**src/rtl/alu_pkg.sv**
```systemverilog
// Shared encodings and helpers for the serial reduction ALU.
package alu_pkg;

    typedef enum logic [1:0] {
        OP_SUM    = 2'b00,
        OP_POPCNT = 2'b01,
        OP_MAX    = 2'b10,
        OP_MIN    = 2'b11
    } op_e;

    typedef enum logic [1:0] {
        S_IDLE = 2'b00,
        S_RUN  = 2'b01,
        S_DONE = 2'b10
    } state_e;

    localparam int unsigned IDENT_W = 64;

    // Starting accumulator value for a mode; MIN starts from all-ones of the field width.
    function automatic logic [IDENT_W-1:0] identity(op_e op, int unsigned width);
        logic [IDENT_W-1:0] ones;
        ones = '1;
        if (op == OP_MIN) begin
            identity = ones >> (IDENT_W - width);
        end else begin
            identity = '0;
        end
    endfunction

endpackage

```
**src/rtl/alu_seq_if.sv**
```systemverilog
// Request/response bus of the serial reduction ALU.
interface alu_seq_if #(
    parameter int unsigned WIDTH = 4,
    parameter int unsigned N_OPS = 3
);
    localparam int unsigned OUT_W = WIDTH + $clog2(N_OPS);

    logic [WIDTH*N_OPS-1:0] in;
    logic [1:0]             op;
    logic                   in_valid;
    logic                   in_ready;
    logic [OUT_W-1:0]       result;
    logic [WIDTH-1:0]       sum;
    logic                   ovf;
    logic                   zero;
    logic                   out_valid;
    logic                   out_ready;

    modport master (
        output in, op, in_valid, out_ready,
        input  in_ready, result, sum, ovf, zero, out_valid
    );

    modport slave (
        input  in, op, in_valid, out_ready,
        output in_ready, result, sum, ovf, zero, out_valid
    );

endinterface

```
**src/rtl/alu_step.sv**
```systemverilog
// One reduction step: combine the accumulator with a single operand field.
module alu_step
    import alu_pkg::*;
#(
    parameter int unsigned WIDTH = 4,
    parameter int unsigned OUT_W = 6
) (
    input  logic [OUT_W-1:0] acc,
    input  logic [WIDTH-1:0] operand,
    input  op_e              op,
    output logic [OUT_W-1:0] acc_nxt_c
);

    localparam int unsigned PC_W = $clog2(WIDTH + 1);

    logic [PC_W-1:0]  ones_c;
    logic [OUT_W-1:0] opnd_c;

    assign opnd_c = OUT_W'(operand);

    // Population count of the operand field.
    always_comb begin
        ones_c = '0;
        for (int i = 0; i < int'(WIDTH); i++) begin
            ones_c = ones_c + PC_W'(operand[i]);
        end
    end

    // Per-mode accumulate; compares are unsigned and ties keep the accumulator.
    always_comb begin
        acc_nxt_c = acc;
        unique case (op)
            OP_SUM:    acc_nxt_c = acc + opnd_c;
            OP_POPCNT: acc_nxt_c = acc + OUT_W'(ones_c);
            OP_MAX:    if (opnd_c > acc) acc_nxt_c = opnd_c;
            OP_MIN:    if (opnd_c < acc) acc_nxt_c = opnd_c;
            default:   acc_nxt_c = acc;
        endcase
    end

endmodule

```
**src/rtl/alu_seq.sv**
```systemverilog
// Serial reduction ALU: accepts N_OPS packed fields, folds one per cycle, holds the result.
module alu_seq
    import alu_pkg::*;
#(
    parameter int unsigned WIDTH = 4,
    parameter int unsigned N_OPS = 3
) (
    input  logic       clk,
    input  logic       rst_n,
    alu_seq_if.slave   bus
);

    localparam int unsigned OUT_W    = WIDTH + $clog2(N_OPS);
    localparam int unsigned IN_W     = WIDTH * N_OPS;
    localparam int unsigned IDX_W    = (N_OPS > 1) ? $clog2(N_OPS) : 1;
    localparam logic [IDX_W-1:0] IDX_LAST = IDX_W'(N_OPS - 1);

    generate
        if (N_OPS < 1) begin : g_bad_n_ops
            $error("alu_seq: N_OPS must be at least 1");
        end
    endgenerate

    state_e           state, state_nxt;
    logic             accept_c, advance_c, finish_c, release_c;
    logic             last_c;
    logic [IN_W-1:0]  opnd_q;
    op_e              op_q;
    logic [OUT_W-1:0] acc;
    logic [OUT_W-1:0] acc_nxt_c;
    logic [IDX_W-1:0] idx;
    logic [OUT_W-1:0] result_q;
    logic             ovf_q, zero_q, out_valid_q, in_ready_q;

    assign last_c = (idx == IDX_LAST);

    // Field 0 always sits at the bottom of the shifting operand register.
    alu_step #(
        .WIDTH (WIDTH),
        .OUT_W (OUT_W)
    ) u_step (
        .acc       (acc),
        .operand   (opnd_q[WIDTH-1:0]),
        .op        (op_q),
        .acc_nxt_c (acc_nxt_c)
    );

    // State register.
    always_ff @(posedge clk or negedge rst_n) begin
        if (!rst_n) begin
            state <= S_IDLE;
        end else begin
            state <= state_nxt;
        end
    end

    // Next-state logic.
    always_comb begin
        state_nxt = state;
        unique case (state)
            S_IDLE:  if (bus.in_valid)  state_nxt = S_RUN;
            S_RUN:   if (last_c)        state_nxt = S_DONE;
            S_DONE:  if (bus.out_ready) state_nxt = S_IDLE;
            default: state_nxt = S_IDLE;
        endcase
    end

    // Control strobes per state; out_ready only matters while a result is held.
    always_comb begin
        accept_c  = 1'b0;
        advance_c = 1'b0;
        finish_c  = 1'b0;
        release_c = 1'b0;
        unique case (state)
            S_IDLE:  accept_c = bus.in_valid;
            S_RUN: begin
                advance_c = 1'b1;
                finish_c  = last_c;
            end
            S_DONE:  release_c = bus.out_ready;
            default: ;
        endcase
    end

    // Operand latch, accumulator and field index.
    always_ff @(posedge clk or negedge rst_n) begin
        if (!rst_n) begin
            opnd_q <= '0;
            op_q   <= OP_SUM;
            acc    <= '0;
            idx    <= '0;
        end else if (accept_c) begin
            opnd_q <= bus.in;
            op_q   <= op_e'(bus.op);
            acc    <= OUT_W'(identity(op_e'(bus.op), WIDTH));
            idx    <= '0;
        end else if (advance_c) begin
            opnd_q <= opnd_q >> WIDTH;
            acc    <= acc_nxt_c;
            idx    <= last_c ? '0 : idx + 1'b1;
        end
    end

    // Result, flags and handshake outputs; flags are taken from the final step, not from acc.
    always_ff @(posedge clk or negedge rst_n) begin
        if (!rst_n) begin
            result_q    <= '0;
            ovf_q       <= 1'b0;
            zero_q      <= 1'b0;
            out_valid_q <= 1'b0;
            in_ready_q  <= 1'b1;
        end else begin
            if (accept_c) begin
                in_ready_q <= 1'b0;
            end
            if (finish_c) begin
                result_q    <= acc_nxt_c;
                ovf_q       <= (op_q == OP_SUM) && ((acc_nxt_c >> WIDTH) != '0);
                zero_q      <= (acc_nxt_c == '0);
                out_valid_q <= 1'b1;
            end
            if (release_c) begin
                out_valid_q <= 1'b0;
                in_ready_q  <= 1'b1;
            end
        end
    end

    assign bus.in_ready  = in_ready_q;
    assign bus.result    = result_q;
    assign bus.sum       = result_q[WIDTH-1:0];
    assign bus.ovf       = ovf_q;
    assign bus.zero      = zero_q;
    assign bus.out_valid = out_valid_q;

endmodule

```
**src/flat_wrapper.sv**
```systemverilog
// flat-port wrapper written by rule: the top's interface ports become plain ports
module alu_seq_flat import alu_pkg::*;
#(
    parameter int unsigned WIDTH = 4,
    parameter int unsigned N_OPS = 3
)
  (clk, rst_n, bus_in, bus_op, bus_in_valid, bus_out_ready, bus_in_ready, bus_result, bus_sum, bus_ovf, bus_zero, bus_out_valid);
  alu_seq_if #(.WIDTH(WIDTH), .N_OPS(N_OPS)) bus_i ();
  input  logic clk;
  input  logic rst_n;
  input wire logic [$bits(bus_i.in)-1:0] bus_in;
  input wire logic [$bits(bus_i.op)-1:0] bus_op;
  input wire logic [$bits(bus_i.in_valid)-1:0] bus_in_valid;
  input wire logic [$bits(bus_i.out_ready)-1:0] bus_out_ready;
  output wire logic [$bits(bus_i.in_ready)-1:0] bus_in_ready;
  output wire logic [$bits(bus_i.result)-1:0] bus_result;
  output wire logic [$bits(bus_i.sum)-1:0] bus_sum;
  output wire logic [$bits(bus_i.ovf)-1:0] bus_ovf;
  output wire logic [$bits(bus_i.zero)-1:0] bus_zero;
  output wire logic [$bits(bus_i.out_valid)-1:0] bus_out_valid;
  assign bus_i.in = bus_in;
  assign bus_i.op = bus_op;
  assign bus_i.in_valid = bus_in_valid;
  assign bus_i.out_ready = bus_out_ready;
  assign bus_in_ready = bus_i.in_ready;
  assign bus_result = bus_i.result;
  assign bus_sum = bus_i.sum;
  assign bus_ovf = bus_i.ovf;
  assign bus_zero = bus_i.zero;
  assign bus_out_valid = bus_i.out_valid;
  alu_seq #(.WIDTH(WIDTH), .N_OPS(N_OPS)) u_core (.clk(clk), .rst_n(rst_n), .bus(bus_i));
endmodule
```
**config.mk**
```make
export PLATFORM = asap7
export DESIGN_NAME = alu_seq_flat
export DESIGN_NICKNAME = d
export VERILOG_FILES = /design/src/rtl/alu_pkg.sv /design/src/rtl/alu_seq_if.sv /design/src/rtl/alu_step.sv /design/src/rtl/alu_seq.sv /design/src/flat_wrapper.sv
export SDC_FILE = /design/constraint.sdc
export NUM_CORES = 1
export LEC_CHECK = 0
export BUFFER_PORTS_ARGS = -buffer_cell BUFx2_ASAP7_75t_R
export CORE_MARGIN = 2
export CORE_UTILIZATION = 60
export CORNER = TC
export CTS_CLUSTER_DIAMETER = 30
export CTS_CLUSTER_SIZE = 16
export DETAILED_ROUTE_END_ITERATION = 7
export HOLD_SLACK_MARGIN = 8.0
export PLACE_DENSITY = 0.84
export SKIP_CTS_REPAIR_TIMING = 1
export SYNTH_ARGS = -nofsm -noshare
export SYNTH_HDL_FRONTEND = slang
export SYNTH_SLANG_ARGS = --single-unit
```
**constraint.sdc**
```tcl
# times in ps, capacitances in fF
create_clock -name clk -period 650 [get_ports clk]
set_input_delay 65 -clock clk [delete_from_list [all_inputs] [get_ports clk]]
set_output_delay 65 -clock clk [all_outputs]
set_load 5 [all_outputs]
```
=== Yosys cells after proc, flatten, opt, wreduce, memory -nomap -nowiden ===
Cells that the tools add are included.

* Flip-flop bits (word level): 34
* Bits of input ports: 18
* Output and inout port bits: 14
* Logic and storage cells: 60

* Reductions and logical operators: 9
* Add/subtract/negate cells: 6
* Magnitude comparators: 2
* Mux-type cells: 23
* Equality and inequality tests: 10

{| class="wikitable"
|+ Operator list
! cell !! number
|-
| 12-bit 2-to-1 mux || 2
|-
| 6-bit 2-to-1 mux || 4
|-
| 6-bit case mux with 4 select lines || 1
|-
| 2-bit 2-to-1 mux || 6
|-
| 2-bit == test, second input constant || 5
|-
| 1-bit 2-to-1 mux || 8
|-
| 6-bit by 3-bit adder with 6-bit output || 1
|-
| 6-bit by 4-bit adder with 6-bit output || 1
|-
| 4-bit by 6-bit > comparator with 1-bit output || 1
|-
| 6-bit logical NOT || 1
|-
| 4-bit by 6-bit < comparator with 1-bit output || 1
|-
| 2-bit case mux with 3 select lines || 1
|-
| 2-bit nonzero test || 3
|-
| 6-bit nonzero test || 1
|-
| 2-bit by 1-bit == test with 1-bit output, second input constant || 2
|-
| 2-bit logical NOT || 2
|-
| 4-bit 2-to-1 mux || 1
|-
| 2-bit inequality test, second input constant || 2
|-
| 2-bit by 1-bit adder with 3-bit output || 1
|-
| 3-bit by 1-bit adder with 3-bit output || 1
|-
| 3-bit AND reduction || 1
|-
| 1-bit by 1-bit adder with 2-bit output || 1
|-
| 2-bit by 1-bit adder with 2-bit output, second input constant || 1
|-
| 2-bit by 1-bit inequality test with 1-bit output, second input constant || 1
|-
| 1-bit logical AND || 1
|}

=== Longest topological paths before layout ===
Gate-level depths: netlist of the first run.

* Depth after elaboration: 7
* Gate-level depth with buffers: 12
* Gate-level depth less buffers: 12

=== Hierarchy ===
Synthesis of the first run repeated with hierarchy kept, for this count alone.

* Cells, all modules: 268
* Area, all modules: 34.467 um^2

{| class="wikitable"
|+ By module, submodules not included
! module !! sequential area each (um^2) !! instances !! area each (um^2) !! cells each
|-
| alu_seq || 12.889 || 1 || 23.270 || 165
|-
| alu_step || 0.000 || 1 || 11.197 || 103
|}

=== Least setup slack after synthesis of the first run ===
Ideal clock, no wire load.

* Kind: reg-to-reg
* Start point: reg u_core.opnd_q[2]
* End point: reg u_core.zero_q, in the netlist u_core.bus.zero
* Data arrival time: 426.9 ps
* Cell stages (with the launch flop): 13
* Setup time: 18.9 ps
* Buffers on the path: 0
* Path slack: 204.2 ps
* Path through: DFFASRHQNx1 > INVx2 > FAx1 > FAx1 > FAx1 > XOR2x2 > OA211x2 > INVx1 > OA31x2 > OA31x2 > AND2x2 > AND5x1 > AO21x2

* Cells in the longest elaborated chain, start to end: 5

{| class="wikitable"
|+ Ends and longest elaborated chain
! what !! line !! RTL
|-
| from (decl) || alu_seq.sv:27 || <nowiki>logic [IN_W-1:0] opnd_q;</nowiki>
|-
| from (signal assigned) || alu_seq.sv:93 || <nowiki>opnd_q <= bus.in;</nowiki>
|-
| from (signal assigned) || alu_seq.sv:98 || <nowiki>opnd_q <= opnd_q >> WIDTH;</nowiki>
|-
| 2-bit by 1-bit adder with 3-bit output || alu_step.sv:25 || <nowiki>ones_c = ones_c + PC_W'(operand[i]);</nowiki>
|-
| 3-bit by 1-bit adder with 3-bit output || alu_step.sv:25 ||
|-
| 6-bit by 3-bit adder with 6-bit output || alu_step.sv:34 || <nowiki>OP_POPCNT: acc_nxt_c = acc + OUT_W'(ones_c);</nowiki>
|-
| 6-bit case mux with 4 select lines * || alu_step.sv:32 || <nowiki>unique case (op)</nowiki>
|-
| 6-bit logical NOT * || alu_seq.sv:119 || <nowiki>zero_q <= (acc_nxt_c == '0);</nowiki>
|-
| to (signal assigned) || alu_seq.sv:119 ||
|-
| to (decl) || alu_seq.sv:33 || <nowiki>logic ovf_q, zero_q, out_valid_q, in_ready_q;</nowiki>
|}

Mark *: on every way between the ends. The rest lies on a longest branch, timed or not.
A chain may end at the register's enable or synchronous reset.

=== Worst setup path in the final report of the first run ===
* Start point: reg u_core.acc[0]
* End point: reg u_core.zero_q, in the netlist u_core.bus.zero

* Cells in the longest elaborated chain, start to end: 4

{| class="wikitable"
|+ Ends and longest elaborated chain
! what !! line !! RTL
|-
| from (decl) || alu_seq.sv:29 || <nowiki>logic [OUT_W-1:0] acc;</nowiki>
|-
| from (signal assigned) || alu_seq.sv:95 || <nowiki>acc <= OUT_W'(identity(op_e'(bus.op), WIDTH));</nowiki>
|-
| from (signal assigned) || alu_seq.sv:99 || <nowiki>acc <= acc_nxt_c;</nowiki>
|-
| 4-bit by 6-bit < comparator with 1-bit output / 4-bit by 6-bit > comparator with 1-bit output (equally long branches) || alu_step.sv:36, alu_step.sv:35 ||
|-
| 6-bit 2-to-1 mux, on equally long branches || alu_step.sv:36, alu_step.sv:35 ||
|-
| 6-bit case mux with 4 select lines * || alu_step.sv:32 ||
|-
| 6-bit logical NOT * || alu_seq.sv:119 ||
|}

Marked as above.

==> results of run 1 <==
==> cell type report <==
| class | instances | area [sq um] |
|---|---|---|
| fillers | 287 | 13.9 |
| inverters | 39 | 1.76 |
| well taps | 52 | 1.52 |
| flip-flops and latches | 34 | 12.9 |
| multi-input cells | 154 | 16.5 |
| repair buffers | 32 | 2.35 |
| tie cells | 34 | 1.49 |
| clock buffers | 7 | 0.773 |
==> power groups by stage <==
stage / clock, uW / sequential (uW) / combinational (uW)
6_report: 40.7 / 140 / 306
5_1_grt: 42.9 / 142 / 321
4_1_cts: 41.0 / 140 / 307
3_5_place_dp: 0 / 142 / 306
3_3_place_gp: 0 / 141 / 302
2_1_floorplan: 0 / 122 / 293
==> flip-flops by register name (all words and copies together), names as in the netlist <==
register,count
u_core.acc,6
u_core.bus.in_ready,1
u_core.bus.out_valid,1
u_core.bus.ovf,1
u_core.bus.result,6
u_core.bus.zero,1
u_core.idx,2
u_core.op_q,2
u_core.opnd_q,12
u_core.state,2
==> placed cells by master (no fill, tap or decap), types with 2 or more instances in the layout <==
cell type,synthesis,final
OAI21x1,5,5
OA31x2,2,2
AO32x1,10,10
NOR2x1,8,8
OR2x2,7,7
INVx2,4,4
FAx1,6,6
BUFx2,16,36
BUFx10,0,2
DFFASRHQNx1,34,34
NAND2x1,20,20
XOR2x2,2,2
OR3x1,13,13
OA21x2,14,14
TIEHIx1,1,34
AND2x2,5,5
AOI21x1,9,9
AO221x1,6,6
AO21x1,23,23
INVx1,35,35
OR5x1,2,2
AND3x1,7,7
OA211x2,5,5
==> worst min-delay path by stage <==
stage                                     from                   end  slack, ps  cells after the start
after floorplan                          rst_n   u_core.bus.in_ready         38                      0
after global placement    u_core.bus.result[2]  u_core.bus.result[2]         59                      1
after detailed placement  u_core.bus.result[2]  u_core.bus.result[2]         59                      1
after CTS                           bus_in[10]     u_core.opnd_q[10]         27                      2
after global routing                bus_in[10]     u_core.opnd_q[10]         24                      2
final                               bus_in[10]     u_core.opnd_q[10]         28                      2
==> routing by layer <==
metal	vias up	GRT usage	wire, microns
M7	-	0	0
M6	0	0	0
M5	0	0.0235	30
M4	22	0.0216	75
M3	148	0.120	305
M2	1294	0.137	223
M1	898	-	-
==> stage by stage <==
stage	power (uW)	instances	hold slack (ps)	utilization
floorplan	415	279	38.3	-
global placement	443	345	58.7	0.714
detailed placement	448	345	58.8	0.714
CTS	488	352	27.0	0.729
global route	506	352	23.8	0.729
finish	487	352	27.7	0.729
==> logic make-up (layout without fill, tap and decap cells) <==
family | after synthesis | count (layout) | share of synthesized area
buf+inv | 57 | 78 | 0.0970
xor+xnor | 2 | 2 | 0.00983
fa+ha+maj | 7 | 7 | 0.0416
simple gates | 68 | 68 | 0.191
flops | 34 | 34 | 0.395
other cells | 1 | 34 | 0.00134
compound gates | 77 | 77 | 0.264
==> qor.yml, run 1 <==
drc: 0
cts_tree: "done"
hold_path.class: "input pin to flop"
place_hpwl_microns: 485
yosysWarnings: 1
ys_seq_elements: 34
ir_drop_mv: 2.91
synth_common_cells: "35 x INVx1, 34 x DFFASRHQNx1, 23 x AO21x1, 20 x NAND2x1, 16 x BUFx2"
clk_latency_ps: 52
rows: 26
synth_top_cell_area_share: 0.395
cp.depth: 11
critPathKind: "flop to flop"
fmax_mhz: 2110
cp-startpoint: "u_core.acc[0]"
arrival_ps: 510
reg2regPathDepth: 11
path_max_fanout: 4
clkPwrFrac: 0.084
numPortBuffers: 31
syn_area_sq_um: 32.6
r2r-end: "u_core.bus.zero"
period_needed_ps: 475
worstMarginPinSlew_ps: 160
fin_skew_ps: 4.46
relSlewSlack: 0.501
slowest_stage: "DFFASRHQNx1"
fin_ws_ps: 175
cts_buffer_depth: 2
synthToLayoutAreaGrowth_pct: 14.4
place_area_sq_um: 36.5
place.gp.congestion: 0.532
final-hold-violation-count: 0
grt_max_degree: 35
nNetsFinal: 324
cts_buffers: 5
internal-power_uw: 262
synthArstFlopShare: 1.00
synth-seq-area-share: 0.395
crit_end: "u_core.bus.zero"
via_per_inst: 6.71
first_iter_violations: 94
synth_area_leaders: "DFFASRHQNx1 40%, AO21x1 6.2%, NAND2x1 5.4%, INVx1 4.7%, OA21x2 4.4%"
grt_overflow_total: 0
fin_area_sq_um: 37.3
end_kind: "flop"
clkTransAtPathRegs_ps: 31
crit_chain: "INVx1, FAx1, FAx1, INVx1, MAJx2, OR3x1, AO32x1, AO221x1, NOR2x1, AND5x1, AO21x2"
fin_setup_tns_ps: 0
status: "finished clean"
power_switching_share: 0.461
grt_pass1_vias: 2208
avgSynthCellArea_sq_um: 0.133
p_per_area_nw_per_um2: 13100
final_max_slew_viol_count: 0
synth_cells: 246
h-tree-depth: 2
start_util: 0.637
slowest_delay_ps: 74
grt_pass1_wl_mm: 1.04
drtPass1Iterations: 4
core_area_sq_um: 51.2
p_sw_uw: 224
rsz0062_at_grt: "false"
synth_area_leader_cell: "DFFASRHQNx1"
leakage_uw: 0.0232
num_vias: 2362
crit_buf_inv: 2
crit_family: "adder cells"
die_h_microns: 11.4
cp-start-kind: "flop"
cap_violations: 0
reg2reg_from: "u_core.acc[0]"
synthFlopType: "DFFASRHQNx1"
ys_types: 34
crit_required_ps: 686
die_w_microns: 11.4
diodes: 0
final_layout_size_suffix_gt1_frac: 0.273
setup_viol: 0
drtAntennaViolNets: 0
wirelength_microns: 634
dieArea_sq_um: 129
grt_use_total: 0.0619
finalCritPeriodShare: 0.731
place_ws_ps: 185
combPwrFrac: 0.629
avgRoutedWirePerCell_microns: 1.80
rrSetupSlack_ps: 175
root_buffer: "BUFx2"
clock_sinks: 34
ios: 32
seqPwrFrac: 0.288
synth.most_common_cell: "INVx1"
Power figures use the tool's default switching activity.
==> run 2, diff against run 1 <==
CORE_UTILIZATION = 53   (was 60)
PLACE_DENSITY = 0.78   (was 0.84)
clock period = 430 ps   (was 650 ps; I/O delays follow)
==> qor.yml, run 2 (synthesis results as in run 1) <==
grt_max_degree: 35
fin_hold_ws_ps: 9.16
die_h_microns: 11.8
n_fill_cell: 329
grt_pass1_vias: 2272
path_max_fanout: 2
m2_length_microns: 217
ir_drop_mv: 3.99
final_layout_size_suffix_gt1_frac: 0.343
violations: "setup timing"
cap_violations: 0
worstMarginPinSlew_ps: 155
dp.cells: 370
leakage_uw: 0.0261
dr_wl_m3_microns: 327
dr_wl_m4_microns: 82
clk_latency_ps: 52
place.gp.congestion: 0.569
clkTransAtPathRegs_ps: 33
fin_ws_ps: -14.1
avgRoutedWirePerCell_microns: 1.70
drc: 0
first_iter_violations: 88
status: "finished, violations left"
place_ws_ps: -13.9
final_cell_mix: "42 x BUFx2, 34 x DFFASRHQNx1, 34 x TIEHIx1, 33 x INVx1"
rsz0062_at_grt: "true"
drtAntennaViolNets: 0
h-tree-depth: 2
root_buffer: "BUFx2"
finalCoreUtilization: 0.677
numPortBuffers: 31
final_max_slew_viol_count: 0
final_common_cell: "BUFx2"
nNetsFinal: 353
fin_skew_ps: 4.70
setup_viol: 1
finalCritPeriodShare: 1.03
fin_setup_tns_ps: -14.1
cts_buffers: 5
crit_required_ps: 470
wirelength_microns: 654
p_per_area_nw_per_um2: 20000
regMostFlops: "u_core.opnd_q"
rows: 28
cts_buffer_depth: 2
dieArea_sq_um: 140
relSlewSlack: 0.516
grt_use_total: 0.0588
diodes: 0
drtPass1Iterations: 4
period_needed_ps: 444
final-hold-violation-count: 0
start_util: 0.555
end_kind: "flop"
cts_tree: "done"
num_vias: 2550
arrival_ps: 484
fin_cells: 385
via_per_inst: 6.62
place_hpwl_microns: 508
hold_path.class: "input pin to asynchronous set/reset pin"
ios: 32
critPathKind: "flop to flop"
fmax_mhz: 2250
core_area_sq_um: 58.8
grt_overflow_total: 0
grt_pass1_wl_mm: 1.07
clock_sinks: 34
synthToLayoutAreaGrowth_pct: 22.0
largest_reg_flops: 12
die_w_microns: 11.8
cp-start-kind: "flop"
[run 2: cell count changes in the layout (fill, tap and decap cells not counted), sizes merged]
| cell | delta |
|---|---|
| INV | +1 |
| BUF | +28 |
[run 2: final cells by class]
| type | instances | area, sq um | share of cell area |
|---|---|---|---|
| flip-flops and latches | 34 | 12.9 | 0.324 |
| multi-input cells | 154 | 16.5 | 0.415 |
| tie cells | 34 | 1.49 | 0.0374 |
| well taps | 56 | 1.63 | 0.0410 |
| clock inverters | 1 | 0.0729 | 0.00183 |
| repair buffers | 61 | 4.86 | 0.122 |
| inverters | 39 | 1.79 | 0.0451 |
| clock buffers | 6 | 0.539 | 0.0136 |
[run 2: worst paths after layout]
check	from	endpoint	slack [ps]	depth (start not counted)
worst max-delay path	u_core.opnd_q[0]	u_core.bus.zero	-14	12
worst min-delay path	rst_n	u_core.acc[1]	9	1
max in group asynchronous	rst_n	u_core.bus.in_ready	346	1
min in group clk	bus_in[6]	u_core.opnd_q[6]	11	2
worst min register to register	u_core.bus.result[2]	u_core.bus.result[2]	57	1
worst max register to register	u_core.opnd_q[0]	u_core.bus.zero	-14	12
[run 2: through the flow]
stage / total power [uW] / cell area, sq um
global placement: 729 / 38.5
CTS: 785 / 39.1
floorplan: 628 / 34.1
detailed placement: 735 / 38.5
global route: 828 / 39.8
finish: 795 / 39.8
[run 2: where the power goes]
group,total (uW),switching [uW],internal (uW)
registers,196,44.2,152
logic,547,279,268
clock network,52.1,31.5,20.6
total,795,354,441
[run 2: worst max-delay path, stage by stage (launching register included)]
cell,delay (ps)
DFFASRHQNx1,71
INVx2,18
FAx1,58
FAx1,46
FAx1,32
XOR2x2,32
OA211x2,31
INVx1,10
OA31x2,27
OA31x2,29
AND2x2,21
AND5x1,38
AO21x2,18
[run 2: routing by layer]
layer  global-route usage  vias up  part of all wire
M1                      -      954                 -
M2                  0.122     1383              0.33
M3                  0.119      191              0.50
M4                 0.0274       22              0.13
M5                 0.0184        0             0.040
M6                      0        0                 0
M7                      0        -                 0
==> run 3, diff against run 2 <==
CORE_UTILIZATION = 58   (was 53)
PLACE_DENSITY = 0.81   (was 0.78)
clock period = 460 ps   (was 430 ps; I/O delays follow)
==> qor.yml, run 3 (synthesis results as in run 1) <==
status: "finished clean"
finalCritPeriodShare: 0.984
hold_path.class: "input pin to asynchronous set/reset pin"
via_per_inst: 6.69
n_fill_cell: 292
place_area_sq_um: 37.2
internal-power_uw: 391
start_util: 0.605
period_needed_ps: 453
wirelength_microns: 652
worstMarginPinSlew_ps: 156
ir_drop_mv: 3.56
root_buffer: "BUFx2"
end_kind: "flop"
cp-startpoint: "u_core.acc[0]"
drtPass1Iterations: 6
fmax_mhz: 2210
place_hpwl_microns: 489
critPathKind: "flop to flop"
avgRoutedWirePerCell_microns: 1.74
grt_pass1_wl_mm: 1.06
rows: 27
first_iter_violations: 76
cts_tree: "done"
leakage_uw: 0.0252
nNetsFinal: 343
h-tree-depth: 2
reg2reg_from: "u_core.acc[0]"
fin_setup_tns_ps: 0
dp.cells: 354
dieArea_sq_um: 132
synthToLayoutAreaGrowth_pct: 20.1
cts_buffer_depth: 2
core_area_sq_um: 53.9
final_cell_mix: "43 x BUFx2, 34 x DFFASRHQNx1, 34 x TIEHIx1, 33 x INVx1, 23 x AO21x1"
grt_overflow_total: 0
seqPwrFrac: 0.263
fin_area_sq_um: 39.2
die_w_microns: 11.5
largest_reg_flops: 12
fin_skew_ps: 5.80
final-hold-violation-count: 0
final_common_cell: "BUFx2"
p_sw_uw: 333
drc: 0
ios: 32
combPwrFrac: 0.661
cap_violations: 0
numPortBuffers: 31
arrival_ps: 490
clock_sinks: 34
place.gp.congestion: 0.570
final_layout_size_suffix_gt1_frac: 0.328
cp-start-kind: "flop"
final_max_slew_viol_count: 0
crit_required_ps: 497
diodes: 0
grt_max_degree: 35
path_max_fanout: 3
rsz0062_at_grt: "true"
setup_viol: 0
relSlewSlack: 0.513
clk_latency_ps: 54
grt_use_total: 0.0594
regMostFlops: "u_core.opnd_q"
num_vias: 2503
clkTransAtPathRegs_ps: 35
fin_cells: 374
p_per_area_nw_per_um2: 18500
power_switching_share: 0.460
cts_buffers: 5
clkPwrFrac: 0.076
drtAntennaViolNets: 0
die_h_microns: 11.5
grt_pass1_vias: 2243
-- run 3: cell type report --
| type | count | area (sq um) | area share |
|---|---|---|---|
| Inverter | 39 | 1.79 | 0.0458 |
| Clock inverter | 1 | 0.102 | 0.00261 |
| Tap cell | 54 | 1.57 | 0.0402 |
| Multi-Input combinational cell | 154 | 16.8 | 0.428 |
| Timing Repair Buffer | 51 | 3.92 | 0.100 |
| Tie cell | 34 | 1.49 | 0.0380 |
| Sequential cell | 34 | 12.9 | 0.329 |
| Clock buffer | 7 | 0.642 | 0.0164 |
-- run 3: worst max-delay path: stages (launching register included) --
cell	delay [ps]
DFFASRHQNx1	71
INVx2	18
FAx1	63
FAx1	49
INVx1	17
MAJx2	33
OR3x1	37
AO32x1	34
AO221x1	39
NOR2x1	15
AND5x2	41
AO21x2	17
-- run 3: worst paths after layout --
kind                                         to  slack, ps  cells past startpoint
max                             u_core.bus.zero          7                     11
min                        u_core.bus.result[3]         10                      1
max reg2reg                     u_core.bus.zero          7                     11
min reg2reg                u_core.bus.result[2]         60                      1
max in group asynchronous   u_core.bus.in_ready        376                      1
min in group clk               u_core.opnd_q[4]         12                      2
-- run 3: metal layers --
metal  wire length (microns)  GRT usage
M2                       217      0.129
M3                       330      0.121
M4                        80     0.0232
M5                        23     0.0159
M6                         0          0
M7                         0          0
-- run 3: stage by stage --
step                      setup WS, ps  utilization  hold slack [ps]  power [uW]
after floorplan                   14.2            -             19.3         587
after global placement            12.6        0.690             58.0         642
after detailed placement          6.90        0.690             60.3         645
after CTS                        -1.19        0.703             6.25         698
after global routing             -5.12        0.726             7.69         754
final                             7.15        0.726             10.4         724
-- run 3: power groups by stage --
stage                     registers, uW  logic (uW)  clock network [uW]
after floorplan                     173         414                   0
after global placement              192         450                   0
after detailed placement            193         452                   0
after CTS                           190         454                55.0
after global routing                194         501                58.8
final                               190         479                54.9
